File: src/rtl/async_fifo_rd_stream.sv
// async_fifo_rd_stream
//   Read-side consumer for a dual-clock FIFO, running in the FIFO read clock
//   domain. It issues reads from the FIFO's registered empty flag, captures the
//   returned word after the RAM read latency, and presents the words as a
//   valid/ready stream through a small skid buffer. Reads are credit-limited
//   against buffer space, so backpressure never drops a word or over-reads.
//
// Ports
//   fifo_rd_clk   in   clock (FIFO read clock)
//   rst           in   synchronous reset, active-high
//   fifo_empty    in   registered empty flag from the FIFO
//   fifo_rd_en    out  read request to the FIFO
//   fifo_rd_data  in   FIFO read data, valid RD_LAT cycles after fifo_rd_en
//   flush         in   discard buffered and in-flight words (one cycle)
//   m_data        out  stream data (head of the skid buffer, registered)
//   m_valid       out  stream valid
//   m_ready       in   stream ready
//   buf_count     out  skid-buffer occupancy, 0..BUF_DEPTH
//   rd_word_cnt   out  words delivered on the stream, wraps
module async_fifo_rd_stream #(
  parameter int DATA_WIDTH = 16,
  parameter int BUF_DEPTH  = 4,
  parameter int RD_LAT     = 1,
  parameter int EMPTY_LAG  = 1,
  parameter int CNT_WIDTH  = 32
) (
  input  logic                         fifo_rd_clk,
  input  logic                         rst,
  input  logic                         fifo_empty,
  output logic                         fifo_rd_en,
  input  logic [DATA_WIDTH-1:0]        fifo_rd_data,
  input  logic                         flush,
  output logic [DATA_WIDTH-1:0]        m_data,
  output logic                         m_valid,
  input  logic                         m_ready,
  output logic [$clog2(BUF_DEPTH):0]   buf_count,
  output logic [CNT_WIDTH-1:0]         rd_word_cnt
);

  localparam int PW = $clog2(BUF_DEPTH);
  localparam int CW = PW + 1;
  localparam logic [CW-1:0]   FULL_C  = CW'(BUF_DEPTH);
  localparam logic [CW+1:0]   DEPTH_C = (CW+2)'(BUF_DEPTH);

  logic [DATA_WIDTH-1:0] mem_reg [BUF_DEPTH];
  logic [PW-1:0]         wr_ptr_reg, wr_ptr_next;
  logic [PW-1:0]         rd_ptr_reg, rd_ptr_next;
  logic [CW-1:0]         count_reg, count_next, count_after_pop;
  logic [RD_LAT-1:0]     pipe_reg, pipe_next;
  logic                  rd_en_q_reg;
  logic [DATA_WIDTH-1:0] m_data_reg, m_data_next;
  logic [CNT_WIDTH-1:0]  cnt_reg, cnt_next;
  logic [CW+1:0]         inflight;
  logic                  rd_en;
  logic                  capture;
  logic                  pop;

  // Reads issued whose data has not yet been written into the buffer.
  always_comb begin
    inflight = '0;
    for (int i = 0; i < RD_LAT; i++) begin
      inflight = inflight + (CW+2)'(pipe_reg[i]);
    end
  end

  // Credit check counts the word exiting the pipe this cycle as in flight but
  // takes no credit for a same-cycle pop, keeping m_ready out of this path.
  assign rd_en = !fifo_empty && !flush && !rst
               && (({2'b00, count_reg} + inflight) < DEPTH_C)
               && !((EMPTY_LAG != 0) && rd_en_q_reg);

  assign fifo_rd_en = rd_en;

  // Valid shift pipe tracking issued reads through the RAM latency.
  assign pipe_next[0] = rd_en;
  generate
    for (genvar gi = 1; gi < RD_LAT; gi++) begin : g_pipe
      assign pipe_next[gi] = pipe_reg[gi-1];
    end
  endgenerate

  assign capture = pipe_reg[RD_LAT-1] && !flush;
  assign m_valid = (count_reg != '0);
  assign pop     = m_valid && m_ready;

  always_comb begin
    count_after_pop = count_reg - CW'(pop);
    count_next      = count_after_pop + CW'(capture);
    wr_ptr_next     = wr_ptr_reg + PW'(capture);
    rd_ptr_next     = rd_ptr_reg + PW'(pop);
    cnt_next        = cnt_reg + CNT_WIDTH'(pop);
    m_data_next     = m_data_reg;
    // Pre-load the next head into the output register. A word captured into a
    // buffer that is empty after this cycle's pop is not yet in the array, so
    // it is taken straight from the FIFO data bus.
    if (count_next != '0) begin
      if (capture && (count_after_pop == '0)) begin
        m_data_next = fifo_rd_data;
      end else begin
        m_data_next = mem_reg[rd_ptr_next];
      end
    end
  end

  always_ff @(posedge fifo_rd_clk) begin
    if (capture) begin
      mem_reg[wr_ptr_reg] <= fifo_rd_data;
    end
  end

  always_ff @(posedge fifo_rd_clk) begin
    if (rst) begin
      wr_ptr_reg  <= '0;
      rd_ptr_reg  <= '0;
      count_reg   <= '0;
      pipe_reg    <= '0;
      rd_en_q_reg <= 1'b0;
      m_data_reg  <= '0;
      cnt_reg     <= '0;
    end else begin
      rd_en_q_reg <= rd_en;
      cnt_reg     <= cnt_next;
      if (flush) begin
        wr_ptr_reg <= '0;
        rd_ptr_reg <= '0;
        count_reg  <= '0;
        pipe_reg   <= '0;
      end else begin
        wr_ptr_reg <= wr_ptr_next;
        rd_ptr_reg <= rd_ptr_next;
        count_reg  <= count_next;
        pipe_reg   <= pipe_next;
        m_data_reg <= m_data_next;
      end
    end
  end

  // The credit check must make a capture into a full buffer impossible.
  always_ff @(posedge fifo_rd_clk) begin
    if (!rst) begin
      assert (!(capture && !pop && (count_reg == FULL_C)));
    end
  end

  assign m_data      = m_data_reg;
  assign buf_count   = count_reg;
  assign rd_word_cnt = cnt_reg;

endmodule

File: config.mk
export PLATFORM = ihp-sg13g2
export DESIGN_NAME = async_fifo_rd_stream
export DESIGN_NICKNAME = d
export VERILOG_FILES = /design/src/rtl/async_fifo_rd_stream.sv
export SDC_FILE = /design/constraint.sdc
export NUM_CORES = 1
export LEC_CHECK = 0
export BUFFER_PORTS_ARGS = -buffer_cell sg13g2_buf_2
export CAP_MARGIN = 20
export CORE_MARGIN = 17
export CORE_UTILIZATION = 58
export DETAILED_ROUTE_END_ITERATION = 16
export PLACE_DENSITY = 0.82
export SYNTH_ARGS = -nofsm -noshare
export SYNTH_HDL_FRONTEND = slang
export SYNTH_SLANG_ARGS = --single-unit
File: constraint.sdc
create_clock -name fifo_rd_clk -period 2 [get_ports fifo_rd_clk]
set_input_delay 0.4 -clock fifo_rd_clk [delete_from_list [all_inputs] [get_ports fifo_rd_clk]]
set_output_delay 0.4 -clock fifo_rd_clk [all_outputs]
set_load 0.02 [all_outputs]
# [Word level (Yosys, flattened, before mapping)]
# Memories as Yosys holds them, arrays and structs flattened.
# Cells that the tools add are included.
[op_classes] bitwise_logic=1 n_reduce_logical=16 n_lt_le_gt_ge=1 addsub=6 mux=3
[ops] op="$add 32x1->32" n=1
[ops] op="$mux 16" n=1
[ops] op="$logic_and 1x1->1" n=7
[ops] op="$reduce_bool 3->1" n=2
[ops] op="$add 2x1->2" n=2
[ops] op="$add 3x1->4" n=1
[ops] op="$logic_not 1->1" n=4
[ops] op="$lt 4x3->1 const B" n=1
[ops] op="$add 3x1->3" n=1
[ops] op="$logic_not 3->1" n=1
[ops] op="$sub 3x1->3" n=1
[ops] op="$mux 1" n=2
[ops] op="$reduce_and 2->1" n=1
[ops] op="$reduce_or 2->1" n=1
[ops] op="$not 1->1" n=1
[word_totals] n_memories=1 mem_bits_rw=64 ff_bits=57 out_inout_bits=53 wordCells=35
[memory_table] name="mem_reg" words=4 width=16 read_ports=1 rd_clocked_by_memory_dff=0 wr=1 line="45" text="logic [DATA_WIDTH-1:0] mem_reg [BUF_DEPTH];"

# [Depth between registers and ports, before layout]
# Gate-level depths: netlist of the first run.
[depth] ltp_word=6 mapped_depth=11 mapped_depth_nobuf=6

# [Least setup slack after synthesis of the first run]
# OpenSTA, ideal clock, no wires.
[synth_timing] kind="reg-to-reg" from="register count_reg[0], in the netlist buf_count[0]" to="register cnt_reg[14], in the netlist rd_word_cnt[14]" synth_period_minus_slack_ns=1.515 setup_slack_ns=0.485 arrival_time_ns=1.392 path_stages_with_launch=12 path_buffers=5 path_cell_list="dfrbpq_1 > buf_16 > or3_1 > buf_4 > and4_2 > buf_2 > and4_1 > buf_8 > buf_8 > nand3_1 > xor2_1 > nor2_1"
[synth_between] elab_chain_cells=3
[synth_rtl] item="start: declaration" line="48" text="logic [CW-1:0] count_reg, count_next, count_after_pop;"
[synth_rtl] item="start signal: assignment" line="131" text="count_reg <= count_next;"
[synth_rtl] item="$reduce_bool 3->1" line="83" text="assign m_valid = (count_reg != '0);"
[synth_rtl] item="via m_valid" line="34" text="output logic m_valid,"
[synth_rtl] item="$logic_and 1x1->1" line="84" text="assign pop = m_valid && m_ready;"
[synth_rtl] item="$add 32x1->32" line="91" text="cnt_next = cnt_reg + CNT_WIDTH'(pop);"
[synth_rtl] item="end signal: assignment" line="122" text="cnt_reg <= cnt_next;"
[synth_rtl] item="end: declaration" line="52" text="logic [CNT_WIDTH-1:0] cnt_reg, cnt_next;"
# The timed path passes the listed nets, and every way through them passes these cells.
# A chain may end at the register's enable or synchronous reset.

# [Final worst setup path of the first run]
[layout_timing] from="register count_reg[2], in the netlist buf_count[2]" to="output fifo_rd_en"
[layout_between] elab_chain_cells=4
[layout_rtl] item="$add 3x1->4" line="69" text="&& (({2'b00, count_reg} + inflight) < DEPTH_C)"
[layout_rtl] item="$lt 4x3->1" line="69"
[layout_rtl] item="$logic_and 1x1->1" line="69"
[layout_rtl] item="$logic_and 1x1->1" line="70" text="&& !((EMPTY_LAG != 0) && rd_en_q_reg);"
[layout_rtl] item="end: declaration" line="30" text="output logic fifo_rd_en,"
# No other way between the ends.

==> flow_metrics.py, run 1 <==
metrics = {
    "finish": {
        "n_antenna_cell": 0,
        "post-route-cell-area_um2": 12800,
        "largest_reg_flops": 64,
        "drive_gt1_share_pct": 17.8,
        "nets": 756,
        "area_growth_pct": 20.5,
        "fill_cells": 785,
    },
    "logic_synthesis": {
        "seq_area_frac_synth_pct": 56.0,
        "synthSimpleGateAreaFrac_pct": 10.6,
        "synth.mux.area_fraction_pct": 16.8,
        "synth-xor-area-share_pct": 4.66,
        "synth-seq-cells": 121,
        "netlist_area_um2": 10600,
        "yosys_warnings": 1,
        "synth_cell_types": 32,
        "yosys.area.top_type_share_pct": 56.0,
        "synth_compound_area_share_pct": 5.80,
        "ys.flop_type": "dfrbpq_1",
        "synth.avg_cell_area_um2": 21.5,
        "synth_area_leaders": "dfrbpq_1 (56%), mux2_1 (17%), nor2_1 (3.1%)",
        "synthCells": 492,
        "yosysTopAreaCell": "dfrbpq_1",
        "synth_comb_area_leader": "multiplexers",
    },
    "floorplan": {
        "die_area_um2": 28600,
        "initial_core_util_pct": 59.6,
        "core_area_um2": 17800,
        "rows": 35,
        "die_h_um": 169,
        "tap_cells": 0,
        "die_x_um": 169,
        "io-pin-count": 74,
    },
    "timing": {
        "timing.final.ws_setup_ps": 370,
        "rsz0062_at_grt": "no",
        "fin_hold_ws_ps": 162,
        "timing.final.crit_period_ps": 1630,
        "hold_viol": 0,
        "clock.fmax_ghz": 0.613,
        "period_share_pct": 81.5,
        "max_slew_margin_pct": 83.3,
        "finalClockSkew_ps": 8.85,
        "worst_pin_slew_ps": 418,
        "tns_ps": 0,
        "setup_viol": 0,
        "drv_fanout": 1,
        "drv_slew": 0,
    },
    "clock_network": {
        "cts_sinks": 121,
        "clock_path_buffers": 3,
        "clock-root-buffer": "buf_4",
        "cts_tree": "done",
        "holdBufCountCts": 0,
        "cts_buffers": 49,
        "clk_pin_slew_ps": 40,
        "postCtsSetupRepairBufs": 0,
        "post_cts_resized": 0,
        "clk_latency_ps": 430,
        "h-tree-depth": 5,
    },
    "hold_path": {
        "holdCritStartpoint": "rst",
        "min_path_type": "in -> reg",
        "min_path_cells": 2,
        "whs_endpoint": "rd_word_cnt[8]",
    },
    "grt": {
        "grt_use_total_pct": 8.67,
        "grt_max_degree": 17,
        "grt_pass1_vias": 4389,
        "grt_pass1_wl_um": 28500,
        "antenna_found_initial": 0,
        "gr-total-overflow": 0,
    },
    "placement": {
        "pre_cts_ws_ps": 250,
        "gp_congestion": 0.515,
        "dpl-instance-area_um2": 11900,
        "dp_hpwl_um": 13400,
        "numPortBuffers": 73,
    },
    "power": {
        "vdd.ir_drop.worst_uv": 3930,
        "power.density_nw_per_um2": 438,
        "leakage_nw": 391,
        "power.total_w": 0.00559,
    },
    "worst_setup_path": {
        "critPathRequiredTime_ps": 1600,
        "r2r_end": "m_data[5]",
        "worstSetupPathType": "reg -> out",
        "cp-end-kind": "primary output",
        "critPathLaunchType": "register",
        "r2r_start": "buf_count[2]",
        "ff2ff_path_depth": 8,
        "arrival_ps": 1230,
        "r2r_slack_ps": 420,
        "cp_max_fo": 8,
    },
    "route": {
        "wl_per_cell_um": 24.0,
        "drtIter0Drc": 203,
        "drc": 0,
        "ant_nets": 0,
        "drt_wl_total_um": 17800,
        "drt-pass1-iter-count": 4,
        "vias": 4141,
        "via_per_inst": 5.60,
    },
    "run_status": {
        "status": "finished, violations left",
        "violations": "max-fanout violations",
    },
    "flow_run": {
        "maxCapViolations": 0,
    },
}
-- Yosys cell counts (4+ instances only) --
library cell,n
a21oi_1,18
a221oi_1,16
a22oi_1,16
and2_1,13
and3_1,7
and4_1,5
buf_1,22
buf_2,5
buf_8,9
dfrbpq_1,121
inv_1,18
mux2_1,98
nand2_1,12
nand3_1,13
nand4_1,9
nor2_1,45
nor2b_1,4
o21ai_1,5
xnor2_1,12
xor2_1,22
-- critical path, cell delays in order, from the launching register on --
cell      delay, ps
dfrbpq_1        180
buf_1           140
nor4_1          250
and2_1          140
buf_2           100
-- cells by family (layout without fill, tap and decap cells) --
| kind of cell | Yosys count | in the layout |
|---|---|---|
| simple gates | 124 | 124 |
| mux | 98 | 98 |
| xor+xnor | 34 | 34 |
| compound gates | 55 | 55 |
| buf+inv | 59 | 187 |
| other cells | 1 | 121 |
| flops | 121 | 121 |
-- worst max path at each step --
stage / startpoint / to / slack, ps / cells past startpoint
floorplan: buf_count[0] / rd_word_cnt[14] / 490 / 11
global placement: m_ready / m_data[13] / 330 / 8
detailed placement: m_ready / m_data[5] / 250 / 8
CTS: buf_count[2] / fifo_rd_en / 340 / 4
global route: buf_count[2] / fifo_rd_en / 270 / 4
finish: buf_count[2] / fifo_rd_en / 370 / 4
-- routing by layer --
metal,vias to the layer above,global-route usage [%],routed length [um]
Metal1,2188,-,-
Metal2,1865,22.5,9810
Metal3,88,13.2,7500
Metal4,0,0.0478,463
Metal5,-,0,0
-- layout by cell type, fill, tap and decap left out, types with 16 or more instances in the layout --
cell type  instances
dfrbpq_1         121
a21oi_1           18
a22oi_1           16
tiehi            121
xor2_1            22
buf_4             33
inv_1             25
a221oi_1          16
buf_2             78
buf_1             35
mux2_1            98
buf_8             16
nor2_1            45
-- stage by stage --
step / cells / util [%]
after floorplan: 612 / -
after global placement: 684 / 66.8
after detailed placement: 684 / 66.8
after CTS: 740 / 71.8
after global routing: 740 / 71.8
final: 740 / 71.8
-- layout make-up --
| type | instances | area [um2] | share of cell area, % |
|---|---|---|---|
| Sequential cell | 121 | 5930 | 46.4 |
| Multi-Input combinational cell | 311 | 4010 | 31.4 |
| Timing Repair Buffer | 113 | 962 | 7.53 |
| Tie cell | 121 | 878 | 6.88 |
| Clock buffer | 49 | 856 | 6.71 |
| Inverter | 18 | 98.0 | 0.767 |
| Clock inverter | 7 | 38.1 | 0.298 |
-- report_power, final --
part,switching [W],internal (W),total [W]
Combinational,0.000129,0.000125,0.000254
Sequential,0.0000336,0.00340,0.00343
Clock,0.000703,0.00120,0.00190
Note: power is estimated with default switching activity, not from simulation.
==> run 2, diff against run 1 <==
--- a/config.mk
+++ b/config.mk
@@ -5,12 +5,13 @@
 export SDC_FILE = /design/constraint.sdc
 export NUM_CORES = 1
 export LEC_CHECK = 0
+export ABC_AREA = 1
 export BUFFER_PORTS_ARGS = -buffer_cell sg13g2_buf_2
 export CAP_MARGIN = 20
 export CORE_MARGIN = 17
-export CORE_UTILIZATION = 58
+export CORE_UTILIZATION = 57
 export DETAILED_ROUTE_END_ITERATION = 16
-export PLACE_DENSITY = 0.82
+export PLACE_DENSITY = 0.81
 export SYNTH_ARGS = -nofsm -noshare
 export SYNTH_HDL_FRONTEND = slang
 export SYNTH_SLANG_ARGS = --single-unit
==> constraint.sdc (replaced) <==
create_clock -name fifo_rd_clk -period 1.6 [get_ports fifo_rd_clk]
set_input_delay 0.32 -clock fifo_rd_clk [delete_from_list [all_inputs] [get_ports fifo_rd_clk]]
set_output_delay 0.32 -clock fifo_rd_clk [all_outputs]
set_load 0.02 [all_outputs]
==> flow_metrics.py, run 2 <==
metrics = {
    "run_status": {
        "status": "finished, violations left",
        "violations": "max-fanout violations, negative setup slack",
    },
    "grt": {
        "use_metal3_pct": 14.8,
        "antenna_found_initial": 0,
        "gr-total-overflow": 0,
        "use_metal2_pct": 27.4,
        "grt_busiest_layer": "Metal2",
        "grt_use_total_pct": 10.2,
        "grt_use_metal4_pct": 0.0966,
        "grt_pass1_vias": 5248,
        "grt_max_degree": 17,
        "grt_pass1_wl_um": 33800,
    },
    "logic_synthesis": {
        "seq_area_frac_synth_pct": 58.1,
        "synth_area_leaders": "dfrbpq_1 (58%), o21ai_1 (8.8%), nand2_1 (6.4%)",
        "yosysMostFrequentCell": "dfrbpq_1",
        "netlist_area_um2": 10200,
        "synth_cell_types": 22,
        "yosys_warnings": 1,
        "synthCells": 638,
        "yosysTopAreaCell": "dfrbpq_1",
        "synth.avg_cell_area_um2": 16.0,
        "synth-seq-cells": 121,
        "yosys.area.top_type_share_pct": 58.1,
        "ys.flop_type": "dfrbpq_1",
        "synth_common_cells": "dfrbpq_1 (121), o21ai_1 (99), nand2_1 (90)",
    },
    "floorplan": {
        "core_area_um2": 17100,
        "initial_core_util_pct": 59.4,
        "rows": 34,
        "die_h_um": 168,
        "io-pin-count": 74,
        "die_area_um2": 28100,
        "die_x_um": 168,
        "tap_cells": 0,
    },
    "timing": {
        "max_slew_margin_pct": 89.5,
        "rsz0062_at_grt": "yes",
        "fin_hold_ws_ps": 84.2,
        "clock.fmax_ghz": 0.462,
        "timing.final.crit_period_ps": 2170,
        "period_share_pct": 135,
        "timing.final.ws_setup_ps": -566,
        "drv_slew": 0,
        "setup_viol": 24,
        "finalClockSkew_ps": 9.99,
        "drv_fanout": 1,
        "worst_pin_slew_ps": 263,
        "hold_viol": 0,
    },
    "clock_network": {
        "h-tree-depth": 5,
        "clock-root-buffer": "buf_4",
        "clk_pin_slew_ps": 40,
        "clk_latency_ps": 420,
        "cts_tree": "done",
        "clock_path_buffers": 3,
        "cts_sinks": 121,
        "cts_buffers": 49,
        "holdBufCountCts": 0,
    },
    "finish": {
        "area_growth_pct": 35.5,
        "largest_reg_flops": 64,
        "final_common_cell": "tiehi",
        "fill_cells": 662,
        "fin_util_pct": 80.5,
        "mostFrequentLayoutCells": "tiehi (121), dfrbpq_1 (118), buf_1 (109), o21ai_1 (99), buf_2 (90)",
        "nets": 1012,
        "n_antenna_cell": 0,
        "drive_gt1_share_pct": 20.5,
    },
    "placement": {
        "gp_congestion": 0.458,
        "numPortBuffers": 73,
        "dp_hpwl_um": 14800,
    },
    "worst_setup_path": {
        "critPathLaunchType": "register",
        "cp-end-kind": "register",
        "ff2ff_path_depth": 15,
        "arrival_ps": 2470,
        "worstSetupPathType": "reg -> reg",
        "critPathRequiredTime_ps": 1910,
        "cp_max_fo": 4,
    },
    "route": {
        "vias": 5577,
        "wl_metal2_um": 12100,
        "drt-pass1-iter-count": 5,
        "drc": 0,
        "ant_nets": 0,
        "wl_per_cell_um": 22.3,
        "metal4_length_um": 1230,
        "wl_metal3_um": 8890,
        "via_per_inst": 5.60,
        "drt_wl_total_um": 22200,
        "drtIter0Drc": 392,
    },
    "hold_path": {
        "min_path_type": "in -> reg",
        "min_path_cells": 3,
    },
    "power": {
        "power.density_nw_per_um2": 509,
        "leakage_nw": 307,
        "vdd.ir_drop.worst_uv": 9140,
    },
    "flow_run": {
        "maxCapViolations": 0,
    },
}
run 2: critical path, cell delays in order (launching register included):
cell and delay, ps:
dfrbpq_2 220, inv_8 30, nand2_2 40, nand4_1 130, buf_1 110, nor3_2 90
nand4_1 270, nor3_2 170, nand4_1 180, nor3_2 110, nand4_1 150, nor3_2 140
nand2_2 110, nor2b_2 100, nand3_1 100, nor2b_1 100
run 2: path summary, 6_finish.rpt:
check / startpoint / slack [ps] / endpoint
max: buf_count[2] / -570 / rd_word_cnt[31]
max reg2reg: buf_count[2] / -570 / rd_word_cnt[31]
min: fifo_rd_data[0] / 80 / mem_reg[3][0]
min reg2reg: mem_reg[1][14] / 290 / mem_reg[1][14]
run 2: through the flow:
step	area (um2)	cells	power [W]	setup TNS [ps]	setup WS (ps)
after global routing	13800	996	0.00727	-12650	-712
after CTS	13600	979	0.00701	-2270	-256
after global placement	12400	899	0.00460	-3550	-362
final	13800	996	0.00703	-8050	-566
after floorplan	11100	758	0.00449	-4050	-520
after detailed placement	12400	900	0.00462	-4760	-398
run 2: final cells by class:
cell class / count / area (um2) / area share [%]
flip-flops and latches: 121 / 5930 / 43.0
multi-input cells: 421 / 3810 / 27.6
repair buffers: 215 / 1930 / 14.0
tie cells: 121 / 878 / 6.36
clock buffers: 49 / 856 / 6.20
inverters: 62 / 365 / 2.64
clock inverters: 7 / 38.1 / 0.276
run 2: where the power goes:
part | internal (W) | switching [W] | total [W]
Sequential | 0.00418 | 0.0000374 | 0.00422
Combinational | 0.000155 | 0.000234 | 0.000390
Clock | 0.00149 | 0.000934 | 0.00243
run 2: routing by layer:
metal | vias to the layer above | part of all wire (%)
Metal5 | - | 0
Metal3 | 245 | 40
Metal1 | 2790 | -
Metal4 | 0 | 5.5
Metal2 | 2542 | 54
run 2: cells by family (layout without fill, tap and decap cells):
| family | Yosys count | in the layout | synth area share, % |
|---|---|---|---|
| AO/OA/AOI/OAI | 169 | 169 | 15.0 |
| XOR/XNOR | 5 | 5 | 0.712 |
| buffers and inverters | 95 | 333 | 5.78 |
| flip-flops | 121 | 121 | 58.1 |
| other | 1 | 121 | 0.0712 |
| AND/OR/NAND/NOR | 247 | 247 | 20.3 |
run 2: repair_timing:
action,in CTS,in global routing
hold endpoints to repair,0,0
setup endpoints to repair,16,38
pin swaps,2,13
gates resized for setup,15,35
setup buffers,23,25
==> run 3, diff against run 2 <==
--- a/config.mk
+++ b/config.mk
@@ -12,6 +12,7 @@
 export CORE_UTILIZATION = 57
 export DETAILED_ROUTE_END_ITERATION = 16
 export PLACE_DENSITY = 0.81
+export SETUP_SLACK_MARGIN = 0.05
 export SYNTH_ARGS = -nofsm -noshare
 export SYNTH_HDL_FRONTEND = slang
 export SYNTH_SLANG_ARGS = --single-unit
==> flow_metrics.py, run 3 (synthesized netlist as in run 2, its figures left out) <==
metrics = {
    "run_status": {
        "status": "finished, violations left",
        "violations": "max-fanout violations, negative setup slack",
    },
    "finish": {
        "n_antenna_cell": 0,
        "final_common_cell": "tiehi",
        "drive_gt1_share_pct": 23.3,
        "final_cell_count_no_fill": 989,
        "regArea_um2": 5930,
        "multi_input_area_um2": 3930,
        "mostFrequentLayoutCells": "tiehi (121), dfrbpq_1 (118), o21ai_1 (99), buf_1 (98), buf_2 (93)",
        "area_growth_pct": 36.5,
        "fill_cells": 645,
        "largest_reg_flops": 64,
        "fin_util_pct": 81.1,
        "nets": 1004,
    },
    "clock_network": {
        "clock-root-buffer": "buf_4",
        "cts_buffers": 49,
        "clk_pin_slew_ps": 40,
        "h-tree-depth": 5,
        "clock_path_buffers": 3,
        "holdBufCountCts": 0,
        "clk_latency_ps": 420,
        "cts_tree": "done",
        "cts_sinks": 121,
    },
    "timing": {
        "timing.final.crit_period_ps": 1890,
        "drv_slew": 0,
        "timing.final.ws_setup_ps": -287,
        "max_slew_margin_pct": 91.1,
        "setup_viol": 13,
        "worst_pin_slew_ps": 223,
        "clock.fmax_ghz": 0.530,
        "period_share_pct": 118,
        "finalClockSkew_ps": 9.67,
        "drv_fanout": 1,
        "rsz0062_at_grt": "yes",
        "hold_viol": 0,
    },
    "grt": {
        "antenna_found_initial": 0,
        "gr-total-overflow": 0,
        "grt_use_metal4_pct": 0.258,
        "grt_pass1_wl_um": 32600,
        "use_metal2_pct": 26.3,
        "grt_busiest_layer": "Metal2",
        "grt_use_total_pct": 9.90,
        "grt_max_degree": 17,
        "grt_pass1_vias": 5264,
        "use_metal3_pct": 14.5,
    },
    "route": {
        "drtIter0Drc": 352,
        "drt_wl_total_um": 21000,
        "drc": 0,
        "via_per_inst": 5.36,
        "drt-pass1-iter-count": 5,
        "vias": 5301,
        "wl_per_cell_um": 21.2,
        "ant_nets": 0,
    },
    "floorplan": {
        "die_x_um": 168,
        "io-pin-count": 74,
        "core_area_um2": 17100,
        "die_h_um": 168,
        "rows": 34,
        "initial_core_util_pct": 59.4,
        "die_area_um2": 28100,
        "tap_cells": 0,
    },
    "worst_setup_path": {
        "cp-end-kind": "register",
        "worstSetupPathType": "reg -> reg",
        "critPathRequiredTime_ps": 1900,
        "r2r_end": "rd_word_cnt[31]",
        "ff2ff_path_depth": 14,
        "arrival_ps": 2190,
        "r2r_start": "buf_count[2]",
        "cp_max_fo": 4,
        "critPathLaunchType": "register",
        "r2r_slack_ps": -290,
    },
    "hold_path": {
        "holdCritStartpoint": "fifo_rd_data[0]",
        "min_path_type": "in -> reg",
        "whs_endpoint": "mem_reg[3][0]",
        "min_path_cells": 3,
    },
    "placement": {
        "dp_hpwl_um": 15000,
        "dp_cells": 896,
        "numPortBuffers": 73,
        "gp_congestion": 0.464,
    },
    "power": {
        "vdd.ir_drop.worst_uv": 9890,
        "leakage_nw": 307,
        "power.density_nw_per_um2": 507,
    },
    "flow_run": {
        "maxCapViolations": 0,
    },
}
==> run 3: per-stage QoR <==
stage | area [um2] | total power [W] | TNS, ps | setup WS (ps) | hold slack, ps
final | 13900 | 0.00706 | -2430 | -287 | 82.6
after global routing | 13900 | 0.00729 | -4960 | -451 | 54.4
after CTS | 13600 | 0.00701 | -2840 | -275 | 64.7
after detailed placement | 12400 | 0.00462 | -4700 | -445 | 280
after global placement | 12400 | 0.00461 | -3450 | -358 | 276
after floorplan | 11100 | 0.00449 | -4050 | -520 | 266
==> run 3: how the worst max path moves through the flow <==
stage	depth (start not counted)	end	start	slack (ps)
global route	14	rd_word_cnt[29]	buf_count[2]	-450
finish	14	rd_word_cnt[31]	buf_count[2]	-290
CTS	14	rd_word_cnt[29]	buf_count[2]	-270
floorplan	14	rd_word_cnt[31]	buf_count[0]	-520
detailed placement	13	rd_word_cnt[31]	m_ready	-440
global placement	13	rd_word_cnt[31]	m_ready	-360
==> run 3: layout make-up <==
class / instances / area share, %
Multi-Input combinational cell: 421 / 28.2
Inverter: 62 / 2.59
Tie cell: 121 / 6.31
Clock inverter: 7 / 0.274
Clock buffer: 50 / 6.21
Timing Repair Buffer: 207 / 13.7
Sequential cell: 121 / 42.6
==> run 3: worst max-delay path, cell delays in order (launching register included) <==
cell	delay (ps)
dfrbpq_2	220
inv_8	30
nand2_2	40
nand4_1	130
nor3_2	110
nand4_1	170
nor3_2	120
nand4_1	160
nor3_2	110
nand4_1	160
nor3_2	150
nand2_2	110
nor2b_2	100
nand3_1	80
nor2b_1	90
==> run 3: where the power goes <==
group / internal (W) / switching (W)
sequential: 0.00418 / 0.0000384
combinational: 0.000178 / 0.000249
clock: 0.00150 / 0.000910
total: 0.00586 / 0.00120
==> run 3: per-layer routing <==
layer	share of wire (%)	wire, um
Metal2	55	11600
Metal3	40	8400
Metal5	0	0
Metal4	4.7	996
==> run 3: timing repair <==
action | 4_1_cts | 5_1_grt
gates resized for setup | 21 | 51
pin swaps | 6 | 27
setup buffers | 33 | 21
endpoints found under the setup margin | 28 | 39
endpoints found under the hold margin | 0 | 0
